The PDK used here is IHP SG13G2 with a modified .lib file: the timing, capacitance and power values were changed, while the .lef, .gds and wire RC files are unchanged. All results below are for the modified .lib, and differ from what the original PDK gives.

<file path="src/rtl/muldiv_unit.sv">
// Iterative multiply/divide unit beside the EX-stage ALU.
// MULT/MULTU use shift-add over the operand magnitudes; DIV/DIVU use a
// restoring divider. Signs are applied in a single FIX cycle before HI/LO
// are written.
// Optional feature: define MULDIV_EARLY_OUT_EN to let multiplies leave CALC
// as soon as the remaining multiplier bits are all zero.
module muldiv_unit #(
    parameter int WIDTH = 32,
    parameter int CNT_W = 6
) (
    input  logic             clk,
    input  logic             rst_n,
    input  logic             start,
    input  logic [1:0]       op,
    input  logic [WIDTH-1:0] a,
    input  logic [WIDTH-1:0] b,
    input  logic             mthi,
    input  logic             mtlo,
    input  logic             cancel,
    output logic             busy,
    output logic             done,
    output logic             div_zero,
    output logic [WIDTH-1:0] hi,
    output logic [WIDTH-1:0] lo
);
    localparam int W2 = 2 * WIDTH;

    typedef enum logic [1:0] {S_IDLE, S_CALC, S_FIX} state_t;

    state_t           state_q, state_d;
    logic [CNT_W-1:0] cnt_q, cnt_d;
    logic [W2-1:0]    acc_q, acc_d;   // product, or remainder in the low bits
    logic [W2-1:0]    mcd_q, mcd_d;   // shifting multiplicand, or dividend/quotient
    logic [WIDTH-1:0] mpl_q, mpl_d;   // shifting multiplier, or divisor
    logic             is_div_q, is_div_d;
    logic             neg_q, neg_d;   // product / quotient sign
    logic             negr_q, negr_d; // remainder sign (follows dividend)
    logic             dz_q, dz_d;
    logic [WIDTH-1:0] hi_q, hi_d, lo_q, lo_d;
    logic             done_q, done_d, divz_q, divz_d;

    // Operand conditioning at issue: magnitudes for signed ops, raw otherwise
    logic             op_signed, a_neg, b_neg;
    logic [WIDTH-1:0] a_mag, b_mag;
    assign op_signed = ~op[0];
    assign a_neg     = op_signed & a[WIDTH-1];
    assign b_neg     = op_signed & b[WIDTH-1];
    assign a_mag     = a_neg ? -a : a;
    assign b_mag     = b_neg ? -b : b;

    // One restoring-division step: shift next dividend bit in, try subtract
    logic [WIDTH:0] rem_sh, diff;
    assign rem_sh = {acc_q[WIDTH-1:0], mcd_q[WIDTH-1]};
    assign diff   = rem_sh - {1'b0, mpl_q};

    logic early_done;
`ifdef MULDIV_EARLY_OUT_EN
    assign early_done = ((mpl_q >> 1) == '0);
`else
    assign early_done = 1'b0;
`endif

    assign busy     = (state_q != S_IDLE);
    assign done     = done_q;
    assign div_zero = divz_q;
    assign hi       = hi_q;
    assign lo       = lo_q;

    // Next-state, datapath step and HI/LO update
    always_comb begin
        state_d  = state_q;
        cnt_d    = cnt_q;
        acc_d    = acc_q;
        mcd_d    = mcd_q;
        mpl_d    = mpl_q;
        is_div_d = is_div_q;
        neg_d    = neg_q;
        negr_d   = negr_q;
        dz_d     = dz_q;
        hi_d     = hi_q;
        lo_d     = lo_q;
        done_d   = 1'b0;
        divz_d   = 1'b0;
        case (state_q)
            S_IDLE: begin
                if (mthi) hi_d = a;
                if (mtlo) lo_d = a;
                if (start && !cancel) begin
                    is_div_d = op[1];
                    neg_d    = a_neg ^ b_neg;
                    negr_d   = a_neg;
                    dz_d     = op[1] && (b == '0);
                    cnt_d    = '0;
                    acc_d    = '0;
                    mcd_d    = {{WIDTH{1'b0}}, a_mag};
                    mpl_d    = b_mag;
                    state_d  = S_CALC;
                    if (op[1] && (b == '0)) begin
                        // HI must receive the raw dividend, not its magnitude
                        mcd_d   = {{WIDTH{1'b0}}, a};
                        state_d = S_FIX;
                    end
`ifdef MULDIV_EARLY_OUT_EN
                    else if (!op[1] && (b_mag == '0)) begin
                        state_d = S_FIX;
                    end
`endif
                end
            end
            S_CALC: begin
                if (cancel) begin
                    state_d = S_IDLE;
                end else begin
                    cnt_d = cnt_q + 1'b1;
                    if (!is_div_q) begin
                        if (mpl_q[0]) acc_d = acc_q + mcd_q;
                        mcd_d = mcd_q << 1;
                        mpl_d = mpl_q >> 1;
                        if (early_done) state_d = S_FIX;
                    end else begin
                        acc_d = diff[WIDTH] ? {{(WIDTH-1){1'b0}}, rem_sh}
                                            : {{(WIDTH-1){1'b0}}, diff};
                        mcd_d = {{WIDTH{1'b0}}, mcd_q[WIDTH-2:0], ~diff[WIDTH]};
                    end
                    if (cnt_q == CNT_W'(WIDTH - 1)) state_d = S_FIX;
                end
            end
            S_FIX: begin
                state_d = S_IDLE;
                if (!cancel) begin
                    done_d = 1'b1;
                    if (dz_q) begin
                        hi_d   = mcd_q[WIDTH-1:0];
                        lo_d   = '1;
                        divz_d = 1'b1;
                    end else if (is_div_q) begin
                        lo_d = neg_q  ? -mcd_q[WIDTH-1:0] : mcd_q[WIDTH-1:0];
                        hi_d = negr_q ? -acc_q[WIDTH-1:0] : acc_q[WIDTH-1:0];
                    end else begin
                        {hi_d, lo_d} = neg_q ? -acc_q : acc_q;
                    end
                end
            end
            default: state_d = S_IDLE;
        endcase
    end

    // State and datapath registers, synchronous reset
    always_ff @(posedge clk) begin
        if (!rst_n) begin
            state_q  <= S_IDLE;
            cnt_q    <= '0;
            acc_q    <= '0;
            mcd_q    <= '0;
            mpl_q    <= '0;
            is_div_q <= 1'b0;
            neg_q    <= 1'b0;
            negr_q   <= 1'b0;
            dz_q     <= 1'b0;
            hi_q     <= '0;
            lo_q     <= '0;
            done_q   <= 1'b0;
            divz_q   <= 1'b0;
        end else begin
            state_q  <= state_d;
            cnt_q    <= cnt_d;
            acc_q    <= acc_d;
            mcd_q    <= mcd_d;
            mpl_q    <= mpl_d;
            is_div_q <= is_div_d;
            neg_q    <= neg_d;
            negr_q   <= negr_d;
            dz_q     <= dz_d;
            hi_q     <= hi_d;
            lo_q     <= lo_d;
            done_q   <= done_d;
            divz_q   <= divz_d;
        end
    end
endmodule
</file>
<file path="config.mk">
export PLATFORM = ihp-sg13g2
export DESIGN_NAME = muldiv_unit
export DESIGN_NICKNAME = d
export VERILOG_FILES = /design/src/rtl/muldiv_unit.sv
export SDC_FILE = /design/constraint.sdc
export NUM_CORES = 1
export LEC_CHECK = 0
export ABC_AREA = 1
export BUFFER_PORTS_ARGS = -buffer_cell sg13g2_buf_2
export CORE_ASPECT_RATIO = 1.4
export CORE_MARGIN = 20
export CORE_UTILIZATION = 30
export CTS_CLUSTER_SIZE = 8
export DETAILED_ROUTE_END_ITERATION = 10
export LIB_FILES = /design/modified/sg13g2_stdcell_typ_1p20V_25C.lib
export PLACE_DENSITY = 0.44
export SKIP_CTS_REPAIR_TIMING = 1
export SLEW_MARGIN = 10
export SYNTH_ARGS = -nofsm -noshare
export SYNTH_HDL_FRONTEND = slang
export SYNTH_SLANG_ARGS = --single-unit
</file>
<file path="constraint.sdc">
create_clock -name clk -period 4.3 [get_ports clk]
set_clock_uncertainty 0.2 [all_clocks]
set_input_delay 0.645 -clock clk [delete_from_list [all_inputs] [get_ports clk]]
set_output_delay 0.645 -clock clk [all_outputs]
set_load 0.01 [all_outputs]
</file>
<file path="ihp-sg13g2_excerpts/config.mk">
# Some lines of ihp-sg13g2/config.mk
# The design's config.mk overrides what is set with ?=.
export DONT_USE_CELLS += \
sg13g2_lgcp_1 \
sg13g2_sighold \
sg13g2_slgcp_1 \
sg13g2_dfrbp_2
export MIN_ROUTING_LAYER    ?= Metal2
export MAX_ROUTING_LAYER    ?= Metal5
</file>
<file path="ihp-sg13g2_excerpts/tech.lef">
# Some lines of ihp-sg13g2/lef/sg13g2_tech.lef
LAYER Metal2
  TYPE ROUTING ;
  DIRECTION VERTICAL ;
  PITCH 0.48 ;
  WIDTH 0.20 ;
END Metal2
LAYER Metal3
  TYPE ROUTING ;
  DIRECTION HORIZONTAL ;
  PITCH 0.42 ;
  WIDTH 0.20 ;
END Metal3
LAYER Metal4
  TYPE ROUTING ;
  DIRECTION VERTICAL ;
  PITCH 0.48 ;
  WIDTH 0.20 ;
END Metal4
LAYER Metal5
  TYPE ROUTING ;
  DIRECTION HORIZONTAL ;
  PITCH 0.42 ;
  WIDTH 0.20 ;
END Metal5
# Some lines of ihp-sg13g2/lef/sg13g2_stdcell.lef
SITE CoreSite
  CLASS CORE ;
  SIZE 0.48 BY 3.78 ;
END CoreSite
</file>
<file path="ihp-sg13g2_excerpts/setRC.tcl">
# Some lines of ihp-sg13g2/setRC.tcl
# kohm/um and pF/um, for estimates until the routed wires are extracted.
set_layer_rc -layer Metal2 -resistance 2.53519E-03 -capacitance 1.69121E-04
set_layer_rc -layer Metal3 -resistance 1.54329E-03 -capacitance 1.82832E-04
set_layer_rc -layer Metal4 -resistance 6.31424E-04 -capacitance 1.66454E-04
set_layer_rc -layer Metal5 -resistance 6.84051E-04 -capacitance 8.57431E-05
set_wire_rc -signal -resistance 2.07259E-03 -capacitance 1.73072E-04
set_wire_rc -clock -resistance 2.48603E-03 -capacitance 1.44812E-04
</file>
<file path="ihp-sg13g2_excerpts/modified/cells.lib">
/* Modified .lib (not the original IHP SG13G2 values) */
/* An excerpt, not the whole library; the values are the modified ones that the flow read. It holds,
   for a selection of cell families, the type with the most instances after synthesis of the first
   run. Some cells of the worst setup path after layout of the first run are included. Some of that
   path's arcs have their delay table, with only the index points near the path's slews and loads.
   Further tables are examples, with their first few index points only. Other cells, attributes and
   tables are omitted. */
/* /design/modified/sg13g2_stdcell_typ_1p20V_25C.lib (modified) */
library (sg13g2_stdcell_typ_1p20V_25C) {
  delay_model : table_lookup;
  capacitive_load_unit (1,pf);
  leakage_power_unit : "1pW";
  time_unit : "1ns";
  voltage_unit : "1V";
  nom_voltage : 1.2;
  power_lut_template (POWER_7x7ds1) {
    variable_1 : input_transition_time;
    variable_2 : total_output_net_capacitance;
  }
  lu_table_template (TIMING_DELAY_7x7ds1) {
    variable_1 : input_net_transition;
    variable_2 : total_output_net_capacitance;
  }
  power_lut_template (passive_POWER_7x1ds1) {
    variable_1 : input_transition_time;
  }
  cell (sg13g2_a21oi_1) {
    area : 9.072;
    cell_leakage_power : 281.613;
    pin (Y) {
      direction : "output";
      function : "!((A1*A2)+B1)";
      internal_power () {
        related_pin : "B1";
        rise_power (POWER_7x7ds1) {
          index_1 ("0.0186, 0.0966, 0.174");
          index_2 ("0.001, 0.0234, 0.039");
          values ( \
            "0.0029985, 0.00359676, 0.00354158", \
            "0.00291902, 0.00326401, 0.00332823", \
            "0.00312493, 0.00316166, 0.00324122" \
          );
        }
      }
    }
    pin (A1) {
      direction : "input";
      capacitance : 0.00449074;
    }
    pin (A2) {
      direction : "input";
      capacitance : 0.00454374;
    }
    pin (B1) {
      direction : "input";
      capacitance : 0.00428865;
    }
  }
  cell (sg13g2_a21oi_2) {
    area : 14.5152;
    pin (Y) {
      direction : "output";
      function : "!((A1*A2)+B1)";
      timing () {
        related_pin : "A1";
        timing_sense : negative_unate;
        timing_type : combinational;
        cell_fall (TIMING_DELAY_7x7ds1) {
          index_1 ("0.0186, 0.0966");
          index_2 ("0.001, 0.0468, 0.078");
          values ( \
            "0.0295975, 0.109576, 0.162216", \
            "0.0522536, 0.144041, 0.19706" \
          );
        }
      }
    }
    pin (A1) {
      direction : "input";
      capacitance : 0.00866143;
    }
    pin (A2) {
      direction : "input";
      capacitance : 0.00905962;
    }
    pin (B1) {
      direction : "input";
      capacitance : 0.00840376;
    }
  }
  cell (sg13g2_and2_1) {
    area : 9.072;
    cell_leakage_power : 368.795;
    pin (X) {
      direction : "output";
      function : "(A*B)";
      timing () {
        related_pin : "A";
        timing_sense : positive_unate;
        timing_type : combinational;
        cell_rise (TIMING_DELAY_7x7ds1) {
          index_1 ("0.0186, 0.0966");
          index_2 ("0.001, 0.0234");
          values ( \
            "0.0835348, 0.170203", \
            "0.124094, 0.211989" \
          );
        }
      }
    }
    pin (A) {
      direction : "input";
      capacitance : 0.0031782;
    }
    pin (B) {
      direction : "input";
      capacitance : 0.00317015;
    }
  }
  cell (sg13g2_buf_1) {
    area : 7.2576;
    cell_leakage_power : 308.888;
    pin (X) {
      direction : "output";
      function : "A";
    }
    pin (A) {
      direction : "input";
      capacitance : 0.00312348;
    }
  }
  cell (sg13g2_buf_2) {
    area : 9.072;
    pin (X) {
      direction : "output";
      function : "A";
      timing () {
        related_pin : "A";
        timing_sense : positive_unate;
        timing_type : combinational;
        cell_rise (TIMING_DELAY_7x7ds1) {
          index_1 ("0.174, 0.3294");
          index_2 ("0.001, 0.0468");
          values ( \
            "0.138925, 0.224706", \
            "0.180295, 0.271066" \
          );
        }
      }
    }
    pin (A) {
      direction : "input";
      capacitance : 0.00361458;
    }
  }
  cell (sg13g2_dfrbpq_1) {
    area : 48.9888;
    cell_leakage_power : 837.246;
    pin (Q) {
      direction : "output";
      function : "IQ";
    }
    pin (CLK) {
      direction : "input";
      capacitance : 0.00387755;
      internal_power () {
        rise_power (passive_POWER_7x1ds1) {
          index_1 ("0.0186, 0.0966, 0.174");
          values ( \
            "0.0102735, 0.00991427, 0.00993882" \
          );
        }
      }
    }
    pin (D) {
      direction : "input";
      capacitance : 0.00198747;
    }
    pin (RESET_B) {
      direction : "input";
      capacitance : 0.00712132;
    }
    ff (IQ,IQN) {
      clear : "RESET_B'";
      clocked_on : "CLK";
      next_state : "D";
    }
  }
  cell (sg13g2_dfrbpq_2) {
    area : 50.8032;
    pin (Q) {
      direction : "output";
      function : "IQ";
      timing () {
        related_pin : "CLK";
        timing_sense : non_unate;
        timing_type : rising_edge;
        cell_fall (TIMING_DELAY_7x7ds1) {
          index_1 ("0.0186, 0.0966");
          index_2 ("0.001, 0.0468");
          values ( \
            "0.118425, 0.16271", \
            "0.145105, 0.189339" \
          );
        }
      }
    }
    pin (CLK) {
      direction : "input";
      capacitance : 0.00389068;
    }
    pin (D) {
      direction : "input";
      capacitance : 0.00199259;
    }
    pin (RESET_B) {
      direction : "input";
      capacitance : 0.00718301;
    }
    ff (IQ,IQN) {
      clear : "RESET_B'";
      clocked_on : "CLK";
      next_state : "D";
    }
  }
  cell (sg13g2_inv_1) {
    area : 5.4432;
    cell_leakage_power : 171.369;
    pin (Y) {
      direction : "output";
      function : "!(A)";
      timing () {
        related_pin : "A";
        timing_sense : negative_unate;
        timing_type : combinational;
        cell_rise (TIMING_DELAY_7x7ds1) {
          index_1 ("0.0186, 0.0966, 0.174");
          index_2 ("0.001, 0.0234, 0.039");
          values ( \
            "0.0170687, 0.0704644, 0.106354", \
            "0.0330617, 0.105725, 0.143044", \
            "0.0410512, 0.133655, 0.175327" \
          );
        }
      }
    }
    pin (A) {
      direction : "input";
      capacitance : 0.00306817;
    }
  }
  cell (sg13g2_nand2_1) {
    area : 7.2576;
    cell_leakage_power : 225.05;
    pin (Y) {
      direction : "output";
      function : "!(A*B)";
    }
    pin (A) {
      direction : "input";
      capacitance : 0.00308795;
    }
    pin (B) {
      direction : "input";
      capacitance : 0.00318659;
    }
  }
  cell (sg13g2_nand3_1) {
    area : 9.072;
    pin (Y) {
      direction : "output";
      function : "!(A*B*C)";
      timing () {
        related_pin : "A";
        timing_sense : negative_unate;
        timing_type : combinational;
        cell_fall (TIMING_DELAY_7x7ds1) {
          index_1 ("0.0186, 0.0966, 0.174, 0.3294");
          index_2 ("0.001, 0.0234");
          values ( \
            "0.0527155, 0.216292", \
            "0.0833047, 0.260497", \
            "0.10276, 0.302795", \
            "0.129775, 0.373448" \
          );
        }
      }
    }
    pin (A) {
      direction : "input";
      capacitance : 0.00308135;
    }
    pin (B) {
      direction : "input";
      capacitance : 0.00322015;
    }
    pin (C) {
      direction : "input";
      capacitance : 0.00318771;
    }
  }
  cell (sg13g2_nor2_1) {
    area : 7.2576;
    cell_leakage_power : 223.064;
    pin (Y) {
      direction : "output";
      function : "!(A+B)";
      internal_power () {
        related_pin : "B";
        rise_power (POWER_7x7ds1) {
          index_1 ("0.0186, 0.0966, 0.174");
          index_2 ("0.001, 0.0234, 0.039");
          values ( \
            "0.00210409, 0.00249764, 0.0025", \
            "0.00202551, 0.00225905, 0.0022925", \
            "0.00217066, 0.00223821, 0.00225615" \
          );
        }
      }
    }
    pin (A) {
      direction : "input";
      capacitance : 0.00456102;
    }
    pin (B) {
      direction : "input";
      capacitance : 0.00437859;
    }
  }
  cell (sg13g2_nor2b_1) {
    area : 9.072;
    pin (Y) {
      direction : "output";
      function : "!(A+!B_N)";
      timing () {
        related_pin : "A";
        timing_sense : negative_unate;
        timing_type : combinational;
        cell_fall (TIMING_DELAY_7x7ds1) {
          index_1 ("0.0186, 0.0966, 0.174");
          index_2 ("0.001, 0.0234");
          values ( \
            "0.0185852, 0.0626556", \
            "0.0366173, 0.10182", \
            "0.0463091, 0.131027" \
          );
        }
      }
    }
    pin (A) {
      direction : "input";
      capacitance : 0.00438522;
    }
    pin (B_N) {
      direction : "input";
      capacitance : 0.0033989;
    }
  }
  cell (sg13g2_o21ai_1) {
    area : 9.072;
    cell_leakage_power : 221.62;
    pin (Y) {
      direction : "output";
      function : "!((A1+A2)*B1)";
      timing () {
        related_pin : "A1";
        timing_sense : negative_unate;
        timing_type : combinational;
        cell_rise (TIMING_DELAY_7x7ds1) {
          index_1 ("0.0186, 0.0966, 0.174");
          index_2 ("0.001, 0.0234, 0.039");
          values ( \
            "0.0601573, 0.201264, 0.297886", \
            "0.0858135, 0.230429, 0.327305", \
            "0.102496, 0.255389, 0.352619" \
          );
        }
      }
    }
    pin (A1) {
      direction : "input";
      capacitance : 0.00455159;
    }
    pin (A2) {
      direction : "input";
      capacitance : 0.00450981;
    }
    pin (B1) {
      direction : "input";
      capacitance : 0.004333;
    }
  }
  cell (sg13g2_or2_1) {
    area : 9.072;
    cell_leakage_power : 189.577;
    pin (X) {
      direction : "output";
      function : "(A+B)";
      timing () {
        related_pin : "A";
        timing_sense : positive_unate;
        timing_type : combinational;
        cell_rise (TIMING_DELAY_7x7ds1) {
          index_1 ("0.0186, 0.0966");
          index_2 ("0.001, 0.0234");
          values ( \
            "0.0411477, 0.0893089", \
            "0.0682772, 0.11682" \
          );
        }
      }
    }
    pin (A) {
      direction : "input";
      capacitance : 0.00350563;
    }
    pin (B) {
      direction : "input";
      capacitance : 0.00326191;
    }
  }
  cell (sg13g2_tiehi) {
    area : 7.2576;
    cell_leakage_power : 150.972;
    pin (L_HI) {
      direction : "output";
      function : "1";
    }
  }
  cell (sg13g2_xnor2_1) {
    area : 14.5152;
    cell_leakage_power : 486.918;
    pin (Y) {
      direction : "output";
      function : "!(A^B)";
      timing () {
        related_pin : "A";
        timing_sense : non_unate;
        timing_type : combinational;
        cell_rise (TIMING_DELAY_7x7ds1) {
          index_1 ("0.0186, 0.0966, 0.174");
          index_2 ("0.001, 0.0234");
          values ( \
            "0.0495005, 0.169638", \
            "0.0745634, 0.198911", \
            "0.090133, 0.224194" \
          );
        }
      }
    }
    pin (A) {
      direction : "input";
      capacitance : 0.00562179;
    }
    pin (B) {
      direction : "input";
      capacitance : 0.00508831;
    }
  }
}
</file>
Results with the modified .lib:
Word level (Yosys, flattened, before mapping)
Cells that the tools add are included.
Cells by class
  bitwise gates (word level): 7
  reduce and logical (&&, ||, !) cells: 17
  mux-type cells: 40
  $add $sub $neg: 8
  equal/unequal tests: 11
Operators with widths (count)
  32-bit two-way mux: 16
  64-bit two-way mux: 8
  64-bit one-hot mux with 2 select lines: 2
  32-bit one-hot mux with 2 select lines: 3
  32-bit negator: 4
  64-bit adder: 1
  64-bit negator: 1
  33-bit two-way mux: 1
  33-bit by 32-bit subtractor with 33-bit output: 1
  32-bit logical NOT: 1
  6-bit two-way mux: 2
  2-bit inequality test, second input constant: 6
  6-bit one-hot mux with 2 select lines: 1
  3-bit AND reduction: 3
  2-bit two-way mux: 4
  4-bit AND reduction: 2
  6-bit by 1-bit adder with 6-bit output, second input constant: 1
  6-bit by 5-bit == test with 1-bit output, second input constant: 1
  3-bit inequality test, second input constant: 2
  2-bit AND reduction: 3
  2-bit nonzero test: 3
  1-bit inverter: 4
  2-bit one-hot mux with 2 select lines: 1
  3-bit OR reduction: 1
  8 further kinds: 11
Storage, ports and cells
  output and inout bits: 67
  register bits after elaboration: 238
  word-level logic and storage cells: 96
  input bits: 72

Logic depth before layout (Yosys ltp)
Gate-level depths: netlist of the first run.
  word-level depth: 6
  gate-level depth with buffers: 49
  gate-level depth less buffers: 48

Worst setup path before layout of the first run
OpenSTA, ideal clock, no wires.
  path type: input -> register
  from: in b[1]
  to: reg mcd_q[27]
  buffers on the path: 2
  slack: -0.210 ns
  arrival: 4.219 ns
  cell stages on the path: 36
  library setup time: 0.091 ns
  data required time: 4.009 ns
  path through: nor3_1 -> nor2b_1 -> inv_1 -> nor3_1 -> nor2b_1 -> nor2b_1 -> nor2b_1 -> nor2b_1 -> nor2b_1 -> nor2b_1 -> nor2b_1 -> nor2b_1 -> nor2b_1 -> nor2b_1 -> nor2b_1 -> nor2b_1 -> nor2b_1 -> nor2b_1 -> nor2b_1 -> nor2b_1 -> inv_1 -> nor3_1 -> nor2b_1 -> nor2b_1 -> nor2b_2 -> inv_1 -> nor2_1 -> nor2_1 -> inv_1 -> nor2_1 -> buf_4 -> buf_2 -> a21oi_1 -> nor2_1 -> a22oi_1 -> a21oi_1
RTL lines
  start, declared: RTL line 16  | input logic [WIDTH-1:0] b,
  end signal, assigned: RTL line 168  | mcd_q <= mcd_d;
  end, declared: RTL line 33  | logic [W2-1:0] mcd_q, mcd_d;

Worst setup path in the final report of the first run
  from: reg acc_q[0]
  to: reg hi_q[25] (netlist: hi[25])
On the way
  word-level cells in the longest chain between the ends: 6
  elaborated cells between the ends (all ways): 8
  classes of those cells: add/sub (2); mux (6)
Ends and longest elaborated chain
  start, declared: RTL line 32  | logic [W2-1:0] acc_q, acc_d;
  start signal, assigned: RTL line 153  | acc_q <= '0;
  start signal, assigned: RTL line 167  | acc_q <= acc_d;
  64-bit negator or 32-bit negator (tied branches): RTL line 140, 138
  64-bit two-way mux or 32-bit two-way mux (tied branches): RTL line 140, 138
  32-bit two-way mux *: RTL line 136  | end else if (is_div_q) begin
  32-bit two-way mux *: RTL line 132  | if (dz_q) begin
  32-bit two-way mux *: RTL line 130  | if (!cancel) begin
  32-bit one-hot mux with 2 select lines *: RTL line 84  | case (state_q)
  end signal, assigned: RTL line 174  | hi_q <= hi_d;
  end, declared: RTL line 39  | logic [WIDTH-1:0] hi_q, hi_d, lo_q, lo_d;
Every way passes the cells marked *; elsewhere a longest branch is shown, timed or not. The select of a mux whose other input is x is not followed.
A chain may end at the register's enable or synchronous reset.

Use of the excerpt's cells after synthesis of the first run
Cells by type
  nor2_1: count 711, area of all instances 5160.2 µm²
  a21oi_1: count 501, area of all instances 4545.1 µm²
  inv_1: count 394, area of all instances 2144.6 µm²
  o21ai_1: count 324, area of all instances 2939.3 µm²
  dfrbpq_1: count 238, area of all instances 11659.3 µm²
  nor2b_1: count 172, area of all instances 1560.4 µm²
  buf_1: count 160, area of all instances 1161.2 µm²
  nand2_1: count 147, area of all instances 1066.9 µm²
  xnor2_1: count 120, area of all instances 1741.8 µm²
  nand3_1: count 43, area of all instances 390.1 µm²
  buf_2: count 33, area of all instances 299.4 µm²
  and2_1: count 8, area of all instances 72.6 µm²
  a21oi_2: count 4, area of all instances 58.1 µm²
  or2_1: count 4, area of all instances 36.3 µm²
  tiehi: count 1, area of all instances 7.3 µm²
  types not in the excerpt (21): count 463, area of all instances 5427.2 µm²
  total: count 3323, area of all instances 38269.7 µm²

Slew, load and delay along the final worst setup path of the first run
Extracted parasitics: loads include the wires, and delays are computed at the effective capacitance, not at the whole load.
Start of the path
  path type: register -> register
  launch clock arrival: 0.3731 ns
Arc by arc
  dfrbpq_2: timing arc CLK to Q, edges rise to fall, wire delay to the input 0.0000 ns, slew at the input 0.0331 ns, load 0.0169 pF, cell delay 0.1387 ns
  nor3_2: timing arc A to Y, edges fall to rise, wire delay to the input 0.0002 ns, slew at the input 0.0275 ns, load 0.0157 pF, cell delay 0.1177 ns
  nand2_2: timing arc A to Y, edges rise to fall, wire delay to the input 0.0003 ns, slew at the input 0.1107 ns, load 0.0136 pF, cell delay 0.1024 ns
  nor2_2: timing arc B to Y, edges fall to rise, wire delay to the input 0.0002 ns, slew at the input 0.0776 ns, load 0.0123 pF, cell delay 0.0731 ns
  nand2_2: timing arc A to Y, edges rise to fall, wire delay to the input 0.0002 ns, slew at the input 0.0632 ns, load 0.0153 pF, cell delay 0.0896 ns
  nor2_2: timing arc B to Y, edges fall to rise, wire delay to the input 0.0002 ns, slew at the input 0.0742 ns, load 0.0116 pF, cell delay 0.0700 ns
  nand2_2: timing arc A to Y, edges rise to fall, wire delay to the input 0.0001 ns, slew at the input 0.0605 ns, load 0.0150 pF, cell delay 0.0875 ns
  nor2_2: timing arc B to Y, edges fall to rise, wire delay to the input 0.0002 ns, slew at the input 0.0727 ns, load 0.0110 pF, cell delay 0.0679 ns
  nand2_2: timing arc A to Y, edges rise to fall, wire delay to the input 0.0001 ns, slew at the input 0.0603 ns, load 0.0124 pF, cell delay 0.0801 ns
  nor2_2: timing arc B to Y, edges fall to rise, wire delay to the input 0.0000 ns, slew at the input 0.0642 ns, load 0.0111 pF, cell delay 0.0658 ns
  nand2_2: timing arc A to Y, edges rise to fall, wire delay to the input 0.0001 ns, slew at the input 0.0611 ns, load 0.0133 pF, cell delay 0.0829 ns
  nor2_2: timing arc B to Y, edges fall to rise, wire delay to the input 0.0002 ns, slew at the input 0.0673 ns, load 0.0128 pF, cell delay 0.0714 ns
  (+22 left out)
  nor3_2: timing arc C to Y, edges fall to rise, wire delay to the input 0.0006 ns, slew at the input 0.0391 ns, load 0.0133 pF, cell delay 0.0920 ns
  nand3_1: timing arc A to Y, edges rise to fall, wire delay to the input 0.0002 ns, slew at the input 0.1019 ns, load 0.0072 pF, cell delay 0.1338 ns
  buf_4: timing arc A to X, edges fall to fall, wire delay to the input 0.0001 ns, slew at the input 0.1097 ns, load 0.0379 pF, cell delay 0.1530 ns
  nor4_2: timing arc C to Y, edges fall to rise, wire delay to the input 0.0014 ns, slew at the input 0.0527 ns, load 0.0207 pF, cell delay 0.1875 ns
  buf_2: timing arc A to X, edges rise to rise, wire delay to the input 0.0005 ns, slew at the input 0.1926 ns, load 0.0183 pF, cell delay 0.1765 ns
  a21oi_2: timing arc A1 to Y, edges rise to fall, wire delay to the input 0.0001 ns, slew at the input 0.0622 ns, load 0.0160 pF, cell delay 0.0706 ns
  nor3_1: timing arc C to Y, edges fall to rise, wire delay to the input 0.0001 ns, slew at the input 0.0640 ns, load 0.0078 pF, cell delay 0.1118 ns
  nor2_1: timing arc B to Y, edges rise to fall, wire delay to the input 0.0001 ns, slew at the input 0.1154 ns, load 0.0084 pF, cell delay 0.0622 ns
  a21oi_1: timing arc A1 to Y, edges fall to rise, wire delay to the input 0.0001 ns, slew at the input 0.0745 ns, load 0.0053 pF, cell delay 0.0752 ns
  nor2b_1: timing arc A to Y, edges rise to fall, wire delay to the input 0.0000 ns, slew at the input 0.0712 ns, load 0.0189 pF, cell delay 0.0770 ns
  nor3_1: timing arc C to Y, edges fall to rise, wire delay to the input 0.0006 ns, slew at the input 0.0641 ns, load 0.0070 pF, cell delay 0.1052 ns
  nor2_1: timing arc B to Y, edges rise to fall, wire delay to the input 0.0001 ns, slew at the input 0.1074 ns, load 0.0025 pF, cell delay 0.0426 ns
End of the path
  arrival: 4.5835 ns
  data required time: 4.3915 ns
  slack: -0.1920 ns

Results with the modified .lib:
==> results of run 1 <==
placed cells by master, fill, tap and decap left out, types with 13 or more instances in the layout:
cell type / netlist / final
nand2_1: 147 / 139
nor2b_1: 172 / 140
buf_2: 33 / 163
nor2_2: 16 / 45
a22oi_1: 87 / 87
inv_1: 394 / 388
dfrbpq_1: 238 / 236
buf_8: 36 / 13
inv_2: 13 / 20
nor2b_2: 4 / 36
buf_1: 160 / 475
nand2b_1: 28 / 27
a221oi_1: 25 / 25
buf_16: 2 / 43
nand3_1: 43 / 43
o21ai_1: 324 / 324
nand2_2: 18 / 26
nor3_1: 174 / 136
nor2_1: 711 / 682
xnor2_1: 120 / 120
nor3_2: 7 / 45
tiehi: 1 / 238
a21oi_1: 501 / 486
a21oi_2: 4 / 19
logic make-up (layout without fill, tap and decap cells):
group / after synthesis / in the layout
buffers and inverters: 657 / 1117
AO/OA/AOI/OAI: 951 / 951
other: 1 / 238
flip-flops: 238 / 238
XOR/XNOR: 129 / 129
AND/OR/NAND/NOR: 1347 / 1347
layer usage:
layer	up-vias	GRT usage [%]
Metal1	12200	-
Metal2	10800	26.6
Metal3	574	12.9
Metal4	4	0.318
Metal5	-	0
per-stage QoR:
stage | setup TNS [ns] | cells | power (mW)
2_1_floorplan | 0 | 3560 | 4.29
3_3_place_gp | -20.37 | 3946 | 4.90
3_5_place_dp | -21.29 | 3946 | 4.89
4_1_cts | -7.46 | 3988 | 7.46
5_1_grt | -15.08 | 4020 | 7.87
6_report | -2.64 | 4020 | 7.56
registers in the layout (all words and copies together), names as in the netlist, 2 cells and up:
signal and count:
lo 32, mpl_q 32, acc_q 64, cnt_q 6, hi 32, state_q 2, mcd_q 64
report_power, final:
part | switching (mW) | internal, mW
Clock | 0.972 | 1.58
Sequential | 0.133 | 2.94
Combinational | 1.16 | 0.752
Total | 2.27 | 5.28
area by class of cell:
type / instances / area [um^2]
Clock buffer: 41 / 1860
Multi-Input combinational cell: 2427 / 22300
Timing Repair Buffer: 662 / 5450
Tie cell: 238 / 1730
Fill cell: 8799 / 81100
Clock inverter: 1 / 7.26
Inverter: 413 / 2320
Sequential cell: 238 / 11700
worst min-delay path: stages, from the launching register on:
cell	delay, ns
dfrbpq_1	0.12
inv_1	0.04
a21oi_1	0.05
worst min-delay path by stage:
stage	cells after the start	slack, ns	from	end
CTS	2	0.04	cnt_q[1]$_SDFFE_PN0P_	cnt_q[1]$_SDFFE_PN0P_
global route	2	0.05	cnt_q[1]$_SDFFE_PN0P_	cnt_q[1]$_SDFFE_PN0P_
global placement	2	0.03	cnt_q[1]$_SDFFE_PN0P_	cnt_q[1]$_SDFFE_PN0P_
detailed placement	2	0.03	cnt_q[1]$_SDFFE_PN0P_	cnt_q[1]$_SDFFE_PN0P_
floorplan	2	0.01	cnt_q[4]$_SDFFE_PN0P_	cnt_q[4]$_SDFFE_PN0P_
finish	2	0.03	cnt_q[4]$_SDFFE_PN0P_	cnt_q[4]$_SDFFE_PN0P_
==> run summary, run 1 <==
global route overflow -> 0
register area share after synthesis -> 30.5%
CTS tree -> built
critical path startpoint -> acc_q[0]$_SDFFE_PN0P_
wire length per cell -> 29.6 um
Worst setup endpoint -> hi[25]$_SDFFE_PN0P_
Routed WL -> 119000 um
R2R Path End -> hi[25]$_SDFFE_PN0P_
Initial DRC Count -> 1272
DR WL Metal3 -> 44000 um
ratio of cells with drive above 1 in the final layout -> 10.8%
Top delay family on crit path -> simple AND/OR/NAND/NOR gates
num rows -> 111
Crit Path Max Fanout -> 3
placed inst area -> 42500 um^2
CP peak stage delay -> 0.19 ns
Compound-Gate Fraction of Synth Area -> 23.5%
synth cell count leaders -> 711 x nor2_1, 501 x a21oi_1, 394 x inv_1
chip height -> 463 um
Synth area leader -> dfrbpq_1
Buf+Inv Stages, Crit Path -> 3
Synth Instances -> 3323
mux cell area share after synthesis -> 0%
Yosys Warn Count -> 1
WP depth -> 45
CTS buffer count -> 39
pre-CTS setup slack -> -0.491 ns
core area -> 126000 um^2
FMAX -> 223 MHz
failing checks -> negative setup slack
post-synth cell types -> 36
number of global-route vias before repair -> 22600
DR WL Metal4 -> 5910 um
maximum clock path buffer count -> 3
Setup crit end kind -> flop
max_cap viols -> 0
reg-to-reg slack, setup -> -0.19 ns
Slew @ Worst Pin -> 0.469 ns
largest family of logic cells by synthesized area -> simple AND/OR/NAND/NOR gates
startpoint types -> flop
Well Taps -> 0
vias per inst -> 5.85
cell area after layout -> 45400 um^2
H-tree lvl count -> 3
hold slack -> 0.0336 ns
FF-to-FF Start -> acc_q[0]$_SDFFE_PN0P_
main flop type after synthesis -> dfrbpq_1
Clock Latency Late Sink -> 0.38 ns
via count -> 23500
die footprint -> 158000 um^2
count leader, synth -> nor2_1
antenna violations before repair -> 0
crit path kind -> flop to flop
initial core utilization -> 30.3%
max-fanout violation count -> 0
CP most frequent cell -> nand2_2
clock sinks -> 238
Slew Viols, Final -> 0
Leak -> 13300 nW
HP Class -> flop to flop
Worst IR Drop VDD -> 4.74 mV
area growth from synthesis to layout -> 18.5%
DRC viols -> 0
port bufs -> 138
endpoints failing hold -> 0
post-layout minimum cycle time -> 4.49 ns
simple-gate area share of the yosys netlist -> 28.4%
ant diodes -> 0
Routability Congestion -> 0.482
Worst Reg-to-Reg Cells -> 45
setup violators final -> 22
Slew headroom -> 81.3%
fin util -> 35.9%
post-synthesis register bit count -> 238
XOR/XNOR Fraction of Synth Area -> 4.89%
Slowest cell on crit path -> nor4_2
top cell type's share of synthesized area -> 30.5%
setup ws final -> -0.192 ns
power density cells -> 167 nW/um^2
Top Ports -> 139
Cell Area, Synth -> 38300 um^2
largest net degree at the start of global routing -> 9
RSZ-0062 raised after global routing -> yes
leading post-synthesis cells by cell area -> dfrbpq_1 30%, nor2_1 13%, a21oi_1 12%
Die Span X -> 342 um
top layer used by detailed routing -> Metal5
Metal2 wire length -> 69200 um
GRT Total Usage -> 9.62%
clock slew at reported path FFs -> 0.03 ns
Total Nets Final -> 4091
Syn Area/Cell -> 11.5 um^2
status -> finished, violations left
Clock Tree Root -> buf_16
Tcrit/Tclk final -> 104%
Worst EP arrival -> 4.58 ns
Post-DRT Antenna Nets -> 0
first-pass GRT wire length -> 172000 um
TritonRoute pass-1 iters -> 5
Worst EP required -> 4.39 ns
DP HPWL -> 99400 um
Power figures use the tool's default switching activity.
==> run 2, diff against run 1 <==
- CTS_CLUSTER_DIAMETER: not set -> 30
- HOLD_SLACK_MARGIN: not set -> 0.12
Results with the modified .lib:
==> run 2 against run 1 <==
Effect of this change: the run ends with max-fanout violations, negative setup slack unresolved; sequential share of layout area decreased by 2.9 points; clock power rose by 140%; global-route usage increased by 0.12 points; via count rose by 4.1%; die area unchanged.
==> run summary, run 2 (synthesis results as in run 1) <==
status -> finished, violations left (unchanged)
failing checks -> max-fanout violations, negative setup slack (was negative setup slack)
Routed WL -> 121000 um (was 119000 um)
Slew headroom -> 80.3% (was 81.3%)
placed insts -> 3946 (unchanged)
maximum clock path buffer count -> 3 (unchanged)
clock slew at reported path FFs -> 0.03 ns (about the same)
largest net degree at the start of global routing -> 17 (was 9)
DP HPWL -> 99400 um (unchanged)
Setup crit end kind -> flop (unchanged)
post-layout minimum cycle time -> 4.51 ns (was 4.49 ns)
die footprint -> 158000 um^2 (unchanged)
most frequent cells in the layout -> 686 x nor2_1, 486 x a21oi_1, 479 x buf_1 (was 682 x nor2_1, 486 x a21oi_1, 475 x buf_1)
biggest regs -> acc_q x64, mcd_q x64 (unchanged)
grt Metal2 use -> 26.9% (was 26.6%)
DRC viols -> 0 (unchanged)
setup violators final -> 22 (unchanged)
Well Taps -> 0 (unchanged)
max_cap viols -> 0 (unchanged)
ant diodes -> 0 (unchanged)
chip height -> 463 um (unchanged)
startpoint types -> flop (unchanged)
clock sinks -> 238 (unchanged)
first-pass GRT wire length -> 174000 um (was 172000 um)
via count -> 24500 (was 23500)
CTS buffer count -> 111 (was 39)
setup_tns -> -3.10 ns (was -2.64 ns)
wire length per cell -> 28.4 um (was 29.6 um)
endpoints failing hold -> 0 (unchanged)
GRT Metal4 Usage -> 0.445% (was 0.318%)
max-fanout violation count -> 1 (was 0)
Initial DRC Count -> 1380 (was 1272)
HP Class -> flop to flop (unchanged)
Post-DRT Antenna Nets -> 0 (unchanged)
crit path kind -> flop to flop (unchanged)
post-route insts no fill -> 4275 (was 4020)
Worst IR Drop VDD -> 5.29 mV (was 4.74 mV)
hold slack -> 0.0800 ns (was 0.0336 ns)
RSZ-0062 raised after global routing -> yes (unchanged)
Routability Congestion -> 0.482 (unchanged)
fillcell total -> 8495 (was 8799)
antenna violations before repair -> 0 (unchanged)
fin util -> 40.4% (was 35.9%)
Leak -> 12700 nW (was 13300 nW)
Slew Viols, Final -> 0 (unchanged)
layer with the highest usage -> Metal2 (unchanged)
CP peak stage delay -> 0.16 ns (was 0.19 ns)
ratio of cells with drive above 1 in the final layout -> 13.3% (was 10.8%)
H-tree lvl count -> 4 (was 3)
GRT Metal3 Usage -> 13.1% (was 12.9%)
Slowest cell on crit path -> xnor2_1 (was nor4_2)
number of global-route vias before repair -> 23000 (was 22600)
vias per inst -> 5.73 (was 5.85)
post-layout power -> 11.3 mW (was 7.56 mW)
Tcrit/Tclk final -> 105% (was 104%)
Slew @ Worst Pin -> 0.494 ns (was 0.469 ns)
port bufs -> 138 (unchanged)
power density cells -> 222 nW/um^2 (was 167 nW/um^2)
reg-to-reg slack, setup -> -0.21 ns (was -0.19 ns)
area growth from synthesis to layout -> 33.5% (was 18.5%)
Worst EP required -> 4.49 ns (was 4.39 ns)
Top Ports -> 139 (unchanged)
num rows -> 111 (unchanged)
Crit Path Max Fanout -> 4 (was 3)
setup ws final -> -0.211 ns (was -0.192 ns)
Total Nets Final -> 4280 (was 4091)
Worst EP arrival -> 4.70 ns (was 4.58 ns)
Clock Latency Late Sink -> 0.47 ns (was 0.38 ns)
initial core utilization -> 30.3% (unchanged)
Clock Tree Root -> buf_16 (unchanged)
commonest non-fill, non-tap cell in the layout -> nor2_1 (unchanged)
TritonRoute pass-1 iters -> 5 (unchanged)
CTS tree -> built (unchanged)
global route overflow -> 0 (unchanged)
Die Span X -> 342 um (unchanged)
FMAX -> 222 MHz (was 223 MHz)
core area -> 126000 um^2 (unchanged)
GRT Total Usage -> 9.74% (was 9.62%)
==> run 2: where the power goes <==
| part | internal, mW | switching, mW |
|---|---|---|
| Combinational | 0.822 | 1.18 |
| Clock | 4.58 | 1.67 |
| Sequential | 2.95 | 0.125 |
| Total | 8.36 | 2.97 |
==> run 2: cell type report <==
class                           instances  area, um^2  area share (%)
Inverter                              413        2320            4.54
Sequential cell                       238       11700            22.8
Timing Repair Buffer                  779        7310            14.3
Tie cell                              238        1730            3.38
Clock inverter                         21         181           0.355
Multi-Input combinational cell       2427       22300            43.7
Clock buffer                          159        5540            10.9
==> run 2: path summary, 6_finish.rpt <==
check	from	to	cells past startpoint
setup / recovery	acc_q[0]$_SDFFE_PN0P_	hi[18]$_SDFFE_PN0P_	45
hold / removal	mcd_q[55]$_SDFFE_PN0P_	mcd_q[56]$_SDFFE_PN0P_	2
setup reg to reg	acc_q[0]$_SDFFE_PN0P_	hi[18]$_SDFFE_PN0P_	45
hold reg to reg	mcd_q[55]$_SDFFE_PN0P_	mcd_q[56]$_SDFFE_PN0P_	2
==> run 2: metrics by stage <==
stage / setup WS [ns] / area (um^2)
CTS: -0.203 / 48200
floorplan: 0.0121 / 40000
finish: -0.211 / 51100
global route: -0.583 / 51100
global placement: -0.505 / 42500
detailed placement: -0.491 / 42500
==> run 2: layer usage <==
metal | vias to the layer above | wire, um
Metal4 | 2 | 6430
Metal2 | 11200 | 70500
Metal3 | 609 | 44300
Metal5 | - | 32
Metal1 | 12600 | -
==> run 2: worst max-delay path, delay by kind of cell, from the launching register on <==
| kind | cells | cell delay, ns |
|---|---|---|
| flip-flops | 1 | 0.14 |
| AO/OA/AOI/OAI | 2 | 0.22 |
| buffers and inverters | 4 | 0.51 |
| XOR/XNOR | 1 | 0.16 |
| AND/OR/NAND/NOR | 38 | 3.20 |
==> run 3, diff against run 2 <==
- CORE_UTILIZATION: 30 -> 57
- PLACE_DENSITY: 0.44 -> 0.79
Results with the modified .lib:
==> run 3 against run 2 <==
Effect of this change: the run still ends with max-fanout violations, negative setup slack unresolved; via count up 8.3%; routed wire length down 8.5%; hold slack better by 0.010 ns; maximum frequency down 0.71%; first-iteration DRC count up 83%; combinational power down 2%; critical path type unchanged; highest routed layer unchanged.
==> run summary, run 3 (synthesis results as in run 1) <==
largest net degree at the start of global routing -> 17 (unchanged)
clock slew at reported path FFs -> 0.03 ns (about the same)
placed insts -> 3866 (was 3946)
Slew @ Worst Pin -> 0.478 ns (was 0.494 ns)
port bufs -> 138 (unchanged)
fillcell total -> 3100 (was 8495)
setup_tns -> -3.84 ns (was -3.10 ns)
maximum clock path buffer count -> 3 (unchanged)
crit path kind -> flop to flop (unchanged)
DP HPWL -> 83100 um (was 99400 um)
ant diodes -> 0 (unchanged)
clock sinks -> 238 (unchanged)
Clock Latency Late Sink -> 0.44 ns (was 0.47 ns)
Well Taps -> 0 (unchanged)
first-pass GRT wire length -> 156000 um (was 174000 um)
RSZ-0062 raised after global routing -> yes (unchanged)
post-route insts no fill -> 4140 (was 4275)
Setup crit end kind -> flop (unchanged)
chip height -> 347 um (was 463 um)
Die Span X -> 259 um (was 342 um)
core area -> 66000 um^2 (was 126000 um^2)
FMAX -> 220 MHz (was 222 MHz)
TritonRoute pass-1 iters -> 5 (unchanged)
Routed WL -> 111000 um (was 121000 um)
biggest regs -> acc_q x64, mcd_q x64 (unchanged)
Top Ports -> 139 (unchanged)
Slew Viols, Final -> 0 (unchanged)
setup violators final -> 22 (unchanged)
num rows -> 80 (was 111)
die footprint -> 89800 um^2 (was 158000 um^2)
CP peak stage delay -> 0.17 ns (was 0.16 ns)
GRT Total Usage -> 14.8% (was 9.74%)
initial core utilization -> 58.0% (was 30.3%)
Crit Path Max Fanout -> 4 (unchanged)
failing checks -> max-fanout violations, negative setup slack (unchanged)
max-fanout violation count -> 1 (unchanged)
endpoints failing hold -> 0 (unchanged)
max_cap viols -> 0 (unchanged)
Tcrit/Tclk final -> 106% (was 105%)
via count -> 26500 (was 24500)
startpoint types -> flop (unchanged)
CTS buffer count -> 78 (was 111)
Slowest cell on crit path -> buf_4 (was xnor2_1)
antenna violations before repair -> 0 (unchanged)
wire length per cell -> 26.8 um (was 28.4 um)
hold slack -> 0.0902 ns (was 0.0800 ns)
CP most frequent cell -> nor2_2
Initial DRC Count -> 2522 (was 1380)
CTS tree -> built (unchanged)
Slew headroom -> 81.0% (was 80.3%)
pre-CTS setup slack -> -0.455 ns (was -0.491 ns)
Total Nets Final -> 4169 (was 4280)
setup ws final -> -0.243 ns (was -0.211 ns)
Leak -> 3580 nW (was 12700 nW)
post-layout minimum cycle time -> 4.54 ns (was 4.51 ns)
status -> finished, violations left (unchanged)
DRC viols -> 0 (unchanged)
global route overflow -> 0 (unchanged)
Min-Delay Path Depth -> 2 (unchanged)
Post-DRT Antenna Nets -> 0 (unchanged)
area growth from synthesis to layout -> 27.7% (was 33.5%)
multi-input logic area -> 22300 um^2 (about the same)
Worst Reg-to-Reg Cells -> 45 (unchanged)
most frequent cells in the layout -> 688 x nor2_1, 484 x a21oi_1, 405 x buf_1 (was 686 x nor2_1, 486 x a21oi_1, 479 x buf_1)
ratio of cells with drive above 1 in the final layout -> 11.7% (was 13.3%)
Worst IR Drop VDD -> 4.24 mV (was 5.29 mV)
vias per inst -> 6.41 (was 5.73)
Routability Congestion -> 0.572 (was 0.482)
H-tree lvl count -> 4 (unchanged)
Worst EP required -> 4.44 ns (was 4.49 ns)
Worst EP arrival -> 4.69 ns (was 4.70 ns)
fin util -> 74.0% (was 40.4%)
register area -> 11700 um^2 (unchanged)
Clock Tree Root -> buf_16 (unchanged)
power density cells -> 199 nW/um^2 (was 222 nW/um^2)
HP Class -> flop to flop (unchanged)
commonest non-fill, non-tap cell in the layout -> nor2_1 (unchanged)
number of global-route vias before repair -> 22700 (was 23000)
-- run 3: area by class of cell --
class | count | area share, %
Multi-Input combinational cell | 2427 | 45.6
Sequential cell | 238 | 23.9
Timing Repair Buffer | 701 | 13.8
Clock buffer | 99 | 8.00
Inverter | 413 | 4.72
Tie cell | 238 | 3.53
Clock inverter | 24 | 0.401
-- run 3: path summary, 6_finish.rpt --
| path | startpoint | end | slack [ns] |
|---|---|---|---|
| worst max-delay path | acc_q[0]$_SDFFE_PN0P_ | hi[29]$_SDFFE_PN0P_ | -0.24 |
| worst min register to register | mpl_q[30]$_SDFFE_PN0P_ | mpl_q[30]$_SDFFE_PN0P_ | 0.09 |
| worst max register to register | acc_q[0]$_SDFFE_PN0P_ | hi[29]$_SDFFE_PN0P_ | -0.24 |
| worst min-delay path | mpl_q[30]$_SDFFE_PN0P_ | mpl_q[30]$_SDFFE_PN0P_ | 0.09 |
-- run 3: critical path: cells and delay by family, from the launching register on --
kind            cells  cell delay (ns)
simple gates       39             3.46
buf+inv             3             0.37
compound gates      2             0.21
flops               1             0.14
xor+xnor            1             0.08
-- run 3: per-stage QoR --
| stage | power, mW | area, um^2 |
|---|---|---|
| after global routing | 9.96 | 48900 |
| after detailed placement | 4.79 | 41900 |
| after global placement | 4.74 | 41900 |
| final | 9.70 | 48900 |
| after CTS | 9.43 | 46000 |
| after floorplan | 4.29 | 40000 |
-- run 3: metal layers --
metal,vias to the layer above,global-route usage [%],wire [um]
Metal1,12400,-,-
Metal2,12000,39.9,54400
Metal3,2141,18.6,37900
Metal4,36,3.10,18400
Metal5,-,0,191
-- run 3: report_power, final --
group | switching [mW] | internal [mW] | total (mW)
Combinational | 1.17 | 0.782 | 1.96
Sequential | 0.128 | 2.95 | 3.08
Clock | 1.37 | 3.30 | 4.67
Total | 2.67 | 7.03 | 9.70
